[config.mk]
export PLATFORM = ihp-sg13g2
export DESIGN_NAME = gpio_bank
export DESIGN_NICKNAME = d
export VERILOG_FILES = /design/src/rtl/gpio_bank.sv
export SDC_FILE = /design/constraint.sdc
export NUM_CORES = 1
export LEC_CHECK = 0
export ABC_CLOCK_PERIOD_IN_PS = 1600
export BUFFER_PORTS_ARGS = -buffer_cell sg13g2_buf_2
export CAP_MARGIN = 20
export CORE_MARGIN = 25
export CORE_UTILIZATION = 54
export DETAILED_ROUTE_END_ITERATION = 8
export GPL_TIMING_DRIVEN = 0
export HOLD_SLACK_MARGIN = 0.03
export PLACE_DENSITY = 0.81
export SLEW_MARGIN = 25
export SYNTH_ARGS = -nofsm -noshare
export SYNTH_HDL_FRONTEND = slang
export SYNTH_SLANG_ARGS = --single-unit
[constraint.sdc]
create_clock -name clk -period 1.6 [get_ports clk]
set_clock_uncertainty 0.2 [all_clocks]
set_input_delay 0.32 -clock clk [delete_from_list [all_inputs] [get_ports clk]]
set_output_delay 0.32 -clock clk [all_outputs]
set_load 0.01 [all_outputs]
[src/rtl/gpio_bank.sv]
// Parametrised N-channel GPIO bank: DOUT/DIR/DIN/ISTAT per channel.
// Define GPIO_BANK_IRQ_EN to build rising-edge interrupt status and irq.
module gpio_bank #(
   parameter int WIDTH       = 32,
   parameter int N           = 4,
   parameter int SYNC_STAGES = 2,
   localparam int AW         = $clog2(N) + 2
) (
   input  logic               clk,
   input  logic               rstn,
   input  logic               sel,
   input  logic               wen,
   input  logic               ren,
   input  logic [AW-1:0]      addr,
   input  logic [WIDTH-1:0]   wdata,
   output logic [WIDTH-1:0]   rdata,
   output logic               rvalid,
   input  logic [N*WIDTH-1:0] gpio_i,
   output logic [N*WIDTH-1:0] gpio_o,
   output logic [N*WIDTH-1:0] gpio_oe,
   output logic               irq
);

   localparam int NW = N * WIDTH;

   logic                          wr;
   logic                          rd;
   logic [AW-1:0]                 ch_idx;
   logic [1:0]                    reg_sel;
   logic [SYNC_STAGES-1:0][NW-1:0] sync_q;
   logic [SYNC_STAGES-1:0][NW-1:0] sync_d;
   logic [NW-1:0]                 din;
   logic [WIDTH-1:0][N-1:0]       rd_t;
   logic [WIDTH-1:0]              rd_mux;
   logic [WIDTH-1:0]              rdata_q;
   logic [WIDTH-1:0]              rdata_d;
   logic                          rvalid_q;
   logic                          rvalid_d;

   assign wr      = sel & wen;
   assign rd      = sel & ren;
   assign ch_idx  = addr >> 2;
   assign reg_sel = addr[1:0];

   always_comb begin
      sync_d = {sync_q[SYNC_STAGES-2:0], gpio_i};
   end

   assign din = sync_q[SYNC_STAGES-1];

`ifdef GPIO_BANK_IRQ_EN
   logic [N-1:0] ch_irq;
   logic         irq_q;
   logic         irq_d;
`endif

   for (genvar c = 0; c < N; c++) begin : g_ch
      logic             hit;
      logic [WIDTH-1:0] dout_q;
      logic [WIDTH-1:0] dout_d;
      logic [WIDTH-1:0] dir_q;
      logic [WIDTH-1:0] dir_d;
      logic [WIDTH-1:0] din_c;
      logic [WIDTH-1:0] istat_v;
      logic [WIDTH-1:0] rval;

      // out-of-range channels never match, so their accesses fall through
      assign hit   = (ch_idx == AW'(c));
      assign din_c = din[c*WIDTH +: WIDTH];

      always_comb begin
         dout_d = dout_q;
         dir_d  = dir_q;
         if (wr && hit && reg_sel == 2'd0) dout_d = wdata;
         if (wr && hit && reg_sel == 2'd1) dir_d = wdata;
      end

      always_ff @(posedge clk or negedge rstn) begin
         if (!rstn) begin
            dout_q <= '0;
            dir_q  <= '0;
         end else begin
            dout_q <= dout_d;
            dir_q  <= dir_d;
         end
      end

`ifdef GPIO_BANK_IRQ_EN
      logic [WIDTH-1:0] prev_q;
      logic [WIDTH-1:0] prev_d;
      logic [WIDTH-1:0] istat_q;
      logic [WIDTH-1:0] istat_d;
      logic [WIDTH-1:0] clr;

      // a rise in the same cycle as a clear keeps the bit set
      always_comb begin
         prev_d  = din_c;
         clr     = (wr && hit && reg_sel == 2'd3) ? wdata : '0;
         istat_d = (istat_q & ~clr) | (din_c & ~prev_q & ~dir_q);
      end

      always_ff @(posedge clk or negedge rstn) begin
         if (!rstn) begin
            prev_q  <= '0;
            istat_q <= '0;
         end else begin
            prev_q  <= prev_d;
            istat_q <= istat_d;
         end
      end

      assign istat_v   = istat_q;
      assign ch_irq[c] = |istat_q;
`else
      assign istat_v = '0;
`endif

      always_comb begin
         unique case (reg_sel)
            2'd0:    rval = dout_q;
            2'd1:    rval = dir_q;
            2'd2:    rval = din_c;
            default: rval = istat_v;
         endcase
      end

      for (genvar b = 0; b < WIDTH; b++) begin : g_bit
         assign rd_t[b][c] = hit & rval[b];
      end

      assign gpio_o[c*WIDTH +: WIDTH]  = dout_q;
      assign gpio_oe[c*WIDTH +: WIDTH] = dir_q;
   end

   for (genvar b = 0; b < WIDTH; b++) begin : g_or
      assign rd_mux[b] = |rd_t[b];
   end

   always_comb begin
      rvalid_d = rd;
      rdata_d  = rd ? rd_mux : rdata_q;
   end

   always_ff @(posedge clk or negedge rstn) begin
      if (!rstn) begin
         sync_q   <= '0;
         rdata_q  <= '0;
         rvalid_q <= 1'b0;
      end else begin
         sync_q   <= sync_d;
         rdata_q  <= rdata_d;
         rvalid_q <= rvalid_d;
      end
   end

`ifdef GPIO_BANK_IRQ_EN
   assign irq_d = |ch_irq;

   always_ff @(posedge clk or negedge rstn) begin
      if (!rstn) irq_q <= 1'b0;
      else       irq_q <= irq_d;
   end

   assign irq = irq_q;
`else
   assign irq = 1'b0;
`endif

   assign rdata  = rdata_q;
   assign rvalid = rvalid_q;

endmodule

==> key figures, run 1 <==
Run status
  – Status: complete, but fails checks
  – Failing checks: fanout limit, setup timing

Drt
  – DRT Pass-1 Iters: 5
  – Vias: 17400
  – Wirelength per Cell: 51.3 um
  – DR WL Metal4: 9490 um
  – Wl on Metal2: 61400 um
  – Detailed-route wire length: 126000 um
  – DRT iter0 DRCs: 1718
  – DRT antenna net count: 0
  – DRC viols: 0
  – DR vias/cell: 7.06
  – Metal3 WL: 55100 um

Synthesis
  – Syn. warnings: 1
  – Area leader, netlist: dfrbpq_1
  – #FFs+latches synth: 545
  – Share of the synthesized area in the top cell type: 0.698
  – Mapped Cells: 1459
  – Mapped cell area: 38300 um2
  – Cell with the most instances after synthesis: dfrbpq_1
  – Syn avg cell area: 26.2 um2
  – Syn nets: 1628
  – Primary FF master, synth: dfrbpq_1
  – Sequential element share of the synthesized area: 0.698
  – Synth cell types: 23
  – Synth area leaders: dfrbpq_1 70%, mux2_1 16%, a221oi_1 2.4%
  – Post-synth top cells: 545 x dfrbpq_1, 334 x mux2_1, 82 x a21oi_1, 81 x buf_1, 71 x a22oi_1

Setup path
  – Setup crit start: addr[0]
  – Crit path DAT: 1730 ps
  – Required @ worst endpoint: 1690 ps
  – Startpoint types: input port
  – Crit path max fanout: 8
  – Crit path capture type: flop
  – Critical R2R Launch: g_ch[1].dout_q[18]$_DFFE_PN0P_
  – Worst Setup Path Type: input port to flop

Clock network
  – CTS root buffer: buf_8
  – Num Clock Sinks: 545
  – H-tree depth: 4
  – CTS buffer count: 86
  – TritonCTS clock tree: built
  – Clock Latency Late Sink: 410 ps
  – Max clock buf depth: 3
  – Clk slew on worst S/H paths: 30 ps

Placement
  – Setup slack at placement: -1280 ps
  – IO Port Bufs: 422
  – GPL Wtd Cong: 0.593
  – DP Wirelength: 89800 um

Global routing
  – Gr usage total: 0.161
  – Largest net degree at the start of global routing: 17
  – Grt ovf: 0
  – Vias in the first global route: 17500
  – Initial antenna violation count: 0
  – First-pass GRT wire length: 172000 um

STA
  – Tightest Pin Transition: 428 ps
  – Final Hold Vio Count: 0
  – Setup violations, final: 30
  – Fin Hold WS: 73.9 ps
  – RSZ-0062 raised after global routing: no
  – Fin crit share: 1.02
  – Fmax: 610 MHz
  – Setup WS post-layout: -39.7 ps
  – Slew HR: 0.830
  – Tmin final: 1640 ps
  – Max-fanout violation count: 1
  – Max-slew violation count: 0

Layout
  – Ant. Diodes: 0
  – Proportion of layout cells with a drive suffix above 1: 0.270
  – NumNets Final: 2616
  – Area grow syn2layout: 38.7%

Floorplan
  – CORE AREA: 70200 um2
  – I/O pin count: 459
  – Die Span Y: 316 um
  – Die ar.: 100000 um2
  – Initial Util: 0.545
  – Die Width: 316 um
  – Row cnt: 70
  – Num tapcells: 0

Pwr
  – LEAKAGE: 1660 nW
  – PD cells: 730 nW/um2
  – Max IR drop VDD: 0.0162 V

Job
  – Max-Cap Viols: 0

Worst hold path
  – HP Start: wdata[29]
  – Worst hold-check path type: input port to flop
[worst max-delay path, stage by stage]
cell     delay, ps
buf_2           70
buf_1          150
buf_2          210
nor3_2         210
nand2_2        190
buf_2          190
buf_2          200
mux2_1         180
[cell families (layout without fill, tap and decap cells)]
logic type | count (synthesis) | after routing | share of synthesized area
buf+inv | 165 | 1164 | 0.0351
simple gates | 147 | 147 | 0.0329
compound gates | 267 | 267 | 0.0757
flops | 545 | 545 | 0.698
mux | 334 | 334 | 0.158
other cells | 1 | 1 | 0.000190
[layer usage]
layer   track usage  vias up  share of wire
Metal1            -     7619              -
Metal2        0.384     8803           0.49
Metal3        0.251      912           0.44
Metal4       0.0240       24          0.075
Metal5            0        -         0.0013
[worst paths after layout]
kind	slack (ps)	end	cells past startpoint
setup / recovery	-40	g_ch[0].dout_q[29]$_DFFE_PN0P_	8
hold / removal	70	g_ch[2].dir_q[29]$_DFFE_PN0P_	2
setup reg to reg	450	rdata[18]$_DFFE_PN0P_	5
hold reg to reg	90	rdata[13]$_DFFE_PN0P_	2
max in group asynchronous	80	din[56]$_DFF_PN0_	5
min in group asynchronous	270	g_ch[3].dout_q[31]$_DFFE_PN0P_	2
[sequential cells by signal, summed over array words and instances, names as in the netlist]
| name | count |
|---|---|
| din | 128 |
| rdata | 32 |
| g_ch.dir_q | 128 |
| sync_d | 128 |
| rvalid | 1 |
| g_ch.dout_q | 128 |
[stage by stage]
step	util	TNS, ps	cell area, um2	cells	total power, mW
floorplan	-	0	38300	1459	22.6
global placement	0.599	-2902340	42100	1881	25.1
detailed placement	0.619	-343000	43500	2068	24.9
CTS	0.753	0	52900	2457	38.3
global route	0.756	0	53100	2458	39.5
finish	0.756	-479	53100	2458	38.7
[layout make-up]
| type | count | area (um2) |
|---|---|---|
| Inverter | 35 | 194 |
| Clock inverter | 1 | 5.44 |
| Fill cell | 2375 | 17100 |
| Multi-Input combinational cell | 748 | 10200 |
| Tie cell | 1 | 7.26 |
| Buffer | 129 | 1160 |
| Timing Repair Buffer | 901 | 10400 |
| Clock buffer | 98 | 4420 |
| Sequential cell | 545 | 26700 |
[power by group]
group / internal, mW / switching [mW] / total, mW
Sequential: 20.3 / 0.846 / 21.1
Combinational: 2.22 / 2.19 / 4.40
Clock: 8.84 / 4.37 / 13.2
Total: 31.3 / 7.40 / 38.7
[timing repair]
| item | CTS | global route |
|---|---|---|
| endpoints found under the setup margin | 329 | 194 |
| setup buffers | 3 | 2 |
| hold buffers | 288 | 0 |
| pin swaps | 1 | 3 |
| gates resized for setup | 93 | 41 |
| hold endpoints to repair | 494 | 0 |
[cells in the final DEF (no fill, tap or decap), drive strengths merged, types with 2 or more instances in the layout]
cell         synthesis  routed
a21oi               82      82
a221oi              64      64
a22oi               71      71
and2                 5       5
buf                130     840
dfrbpq             545     545
dlygate4sd3          0     288
inv                 35      36
mux2               334     334
nand2               64      64
nand2b               2       2
nor2                 2       2
nor2b               70      70
nor3                 3       3
o21ai               50      50
Note: power is estimated with default switching activity, not from simulation.
==> run 2, diff against run 1 <==
- ABC_AREA: not set -> 1
- CORE_ASPECT_RATIO: not set -> 0.7
- CORE_UTILIZATION: 54 -> 55
- PLACE_DENSITY: 0.81 -> 0.82
==> run 2 against run 1 <==
  * The flow still finishes with violations (fanout limit, setup timing)
  * Final area is 3.3% higher
  * Sequential power about the same
  * Via count grew 26%
  * Fmax fell by 7.6%
  * Critical path type unchanged
==> key figures, run 2 <==
Drt
  – Vias: 21900 (+26%)
  – DR WL Metal4: 21000 um (+120%)
  – DRT antenna net count: 0 (unchanged)
  – Detailed-route wire length: 149000 um (+18%)
  – DRT Pass-1 Iters: 6 (+1)
  – Wl on Metal2: 66300 um (+8.0%)
  – DRC viols: 0 (unchanged)
  – DRT iter0 DRCs: 2473 (+44%)
  – Wirelength per Cell: 48.5 um (-5.6%)
  – Metal3 WL: 57800 um (+4.9%)
  – DR vias/cell: 7.13 (+0.98%)

Pwr
  – Sw power: 7.76 mW (+4.7%)
  – Clock share of power: 0.346 (+0.005)
  – Max IR drop VDD: 0.0224 V (+39%)
  – Combinational share of power: 0.112 (-0.002)
  – Register share of total power: 0.543 (-0.002)
  – Int Pwr: 31.0 mW (-1.2%)
  – LEAKAGE: 1630 nW (-1.8%)
  – Switch share: 0.200 (+0.00921)
  – PD cells: 706 nW/um2 (-3.3%)

Global routing
  – First-pass GRT wire length: 200000 um (+16%)
  – Vias in the first global route: 20400 (+16%)
  – Initial antenna violation count: 0 (unchanged)
  – Largest net degree at the start of global routing: 17 (unchanged)
  – Grt ovf: 0 (unchanged)
  – Gr usage total: 0.183 (+0.0223)

Layout
  – Fill cell count: 2522 (+6.2%)
  – Commonest non-fill, non-tap cell in the layout: nand2_1
  – Commonest non-fill, non-tap cells in the layout: 671 x nand2_1, 545 x dfrbpq_1, 541 x buf_2
  – Ant. Diodes: 0 (unchanged)
  – Final non-filler cell total: 3064 (+25%)
  – NumNets Final: 3222 (+23%)
  – Final core utilization: 0.768 (+0.0121)
  – Area grow syn2layout: 38.4%
  – Design area: 54800 um2 (+3.3%)
  – Proportion of layout cells with a drive suffix above 1: 0.257 (-0.0132)

Job
  – Max-Cap Viols: 0 (unchanged)

Clock network
  – Clock Latency Late Sink: 330 ps (-80 ps)
  – Max clock buf depth: 3 (unchanged)
  – CTS buffer count: 86 (unchanged)
  – TritonCTS clock tree: built
  – Num Clock Sinks: 545 (unchanged)
  – Clk slew on worst S/H paths: 30 ps (about the same)
  – H-tree depth: 4 (unchanged)
  – CTS root buffer: buf_16

Synthesis
  – Mapped Cells: 2014 (+38%)
  – Syn. warnings: 1 (unchanged)
  – Synth area leaders: dfrbpq_1 67%, nand2_1 12%, o21ai_1 5.9%
  – Syn avg cell area: 19.7 um2 (-25%)
  – Area leader, netlist: dfrbpq_1
  – Share of the synthesized area in the top cell type: 0.674 (-0.0237)
  – Mapped cell area: 39600 um2 (+3.5%)
  – Primary FF master, synth: dfrbpq_1
  – Cell with the most instances after synthesis: nand2_1
  – #FFs+latches synth: 545 (unchanged)
  – Post-synth top cells: 673 x nand2_1, 545 x dfrbpq_1, 256 x o21ai_1, 233 x nand3_1, 64 x nor2b_1
  – Syn nets: 2183 (+34%)
  – Synth cell types: 21 (-8.7%)
  – Sequential element share of the synthesized area: 0.674 (-0.0237)

Setup path
  – Slowest cell on the critical path: nor2b_2
  – Worst Setup Path Type: input port to flop
  – Startpoint types: input port
  – Crit path capture type: flop
  – Crit path DAT: 1770 ps (+40 ps)
  – CP Cell Sequence: buf_2 > nand2_1 > buf_1 > buf_2 > buf_1 > buf_2 > a21oi_1 > nor2b_2 > nor2b_1
  – Required @ worst endpoint: 1600 ps (-90 ps)
  – Max incr delay on CP: 260 ps (+50 ps)
  – Crit path max fanout: 8 (unchanged)
  – CP dominant cell by count: buf_2

Run status
  – Status: complete, but fails checks
  – Failing checks: fanout limit, setup timing

STA
  – Tmin final: 1770 ps (+135 ps)
  – Final Hold Vio Count: 0 (unchanged)
  – Fmax: 563 MHz (-7.6%)
  – Setup violations, final: 46 (+53%)
  – Fin crit share: 1.11 (+0.0844)
  – Max-fanout violation count: 1 (unchanged)
  – Tightest Pin Transition: 477 ps (+49.6 ps)
  – Slew HR: 0.810 (-0.0198)
  – RSZ-0062 raised after global routing: yes
  – Max-slew violation count: 0 (unchanged)
  – Setup WS post-layout: -175 ps (-135 ps)
  – Fin Hold WS: 17.3 ps (-56.5 ps)

Placement
  – Setup slack at placement: -1290 ps (-8.91 ps)
  – GPL Wtd Cong: 0.554 (-6.5%)
  – Placed cells: 2691 (+30%)
  – DP Wirelength: 106000 um (+18%)
  – Placed Area: 45400 um2 (+4.4%)
  – IO Port Bufs: 455 (+7.8%)

Floorplan
  – Die Span Y: 275 um (-13%)
  – Initial Util: 0.555 (+0.00993)
  – Row cnt: 59 (-16%)
  – Die ar.: 102000 um2 (+1.8%)
  – Die Width: 371 um (+17%)
  – I/O pin count: 459 (unchanged)
  – Num tapcells: 0 (unchanged)
  – CORE AREA: 71400 um2 (+1.7%)

Worst hold path
  – Worst hold-check path type: flop to flop
[run 2: logic make-up (layout without fill, tap and decap cells)]
logic type      count (synthesis)  after routing  share of synthesized area
compound gates                288            288                     0.0660
buf+inv                       167           1217                     0.0585
flops                         545            545                      0.674
other cells                     1              1                   0.000183
simple gates                 1013           1013                      0.201
[run 2: layer usage]
layer   track usage  share of wire
Metal5       0.0102          0.023
Metal4       0.0561           0.14
Metal3        0.261           0.39
Metal2        0.426           0.45
[run 2: repair_timing]
item | in CTS | in global routing
resized for setup | 131 | 52
hold buffers | 253 | 1
setup endpoints to repair | 312 | 181
setup buffers | 11 | 12
hold endpoints to repair | 253 | 1
gates cloned | 0 | 0
pin swaps | 3 | 12
[run 2: per-stage QoR]
step | total power [mW] | TNS (ps)
6_report | 38.7 | -993
3_5_place_dp | 24.7 | -341850
4_1_cts | 38.1 | 0
2_1_floorplan | 22.3 | 0
5_1_grt | 39.4 | -62.9
3_3_place_gp | 24.8 | -2833100
[run 2: power groups by stage]
stage | clock network (mW) | registers [mW] | logic [mW]
2_1_floorplan | 0 | 21.1 | 1.18
3_3_place_gp | 0 | 21.4 | 3.43
3_5_place_dp | 0 | 21.0 | 3.69
4_1_cts | 13.1 | 20.9 | 4.16
5_1_grt | 13.7 | 21.1 | 4.59
6_report | 13.4 | 21.0 | 4.32
[run 2: critical path, delay by kind of cell]
family                 cells  cell delay (ps)
AND/OR/NAND/NOR            3              430
buffers and inverters      5              870
AO/OA/AOI/OAI              1              140
[run 2: cell type report]
cell class | count | area, um2 | area share
Sequential cell | 545 | 26700 | 0.487
Timing Repair Buffer | 953 | 10700 | 0.195
Multi-Input combinational cell | 1301 | 10600 | 0.193
Clock buffer | 98 | 4450 | 0.0811
Buffer | 127 | 2190 | 0.0399
Inverter | 38 | 221 | 0.00404
Tie cell | 1 | 7.26 | 0.000132
Clock inverter | 1 | 5.44 | 0.0000993
[run 2: worst paths after layout]
kind | from | endpoint | slack [ps] | cells after the start
setup / recovery | sel | rdata[11]$_DFFE_PN0P_ | -170 | 9
hold / removal | sync_d[238]$_DFF_PN0_ | din[110]$_DFF_PN0_ | 20 | 0
setup reg to reg | g_ch[3].dout_q[9]$_DFFE_PN0P_ | rdata[9]$_DFFE_PN0P_ | 230 | 6
hold reg to reg | sync_d[238]$_DFF_PN0_ | din[110]$_DFF_PN0_ | 20 | 0
max in group asynchronous | rstn | din[123]$_DFF_PN0_ | -40 | 6
min in group asynchronous | rstn | g_ch[2].dout_q[16]$_DFFE_PN0P_ | 430 | 3
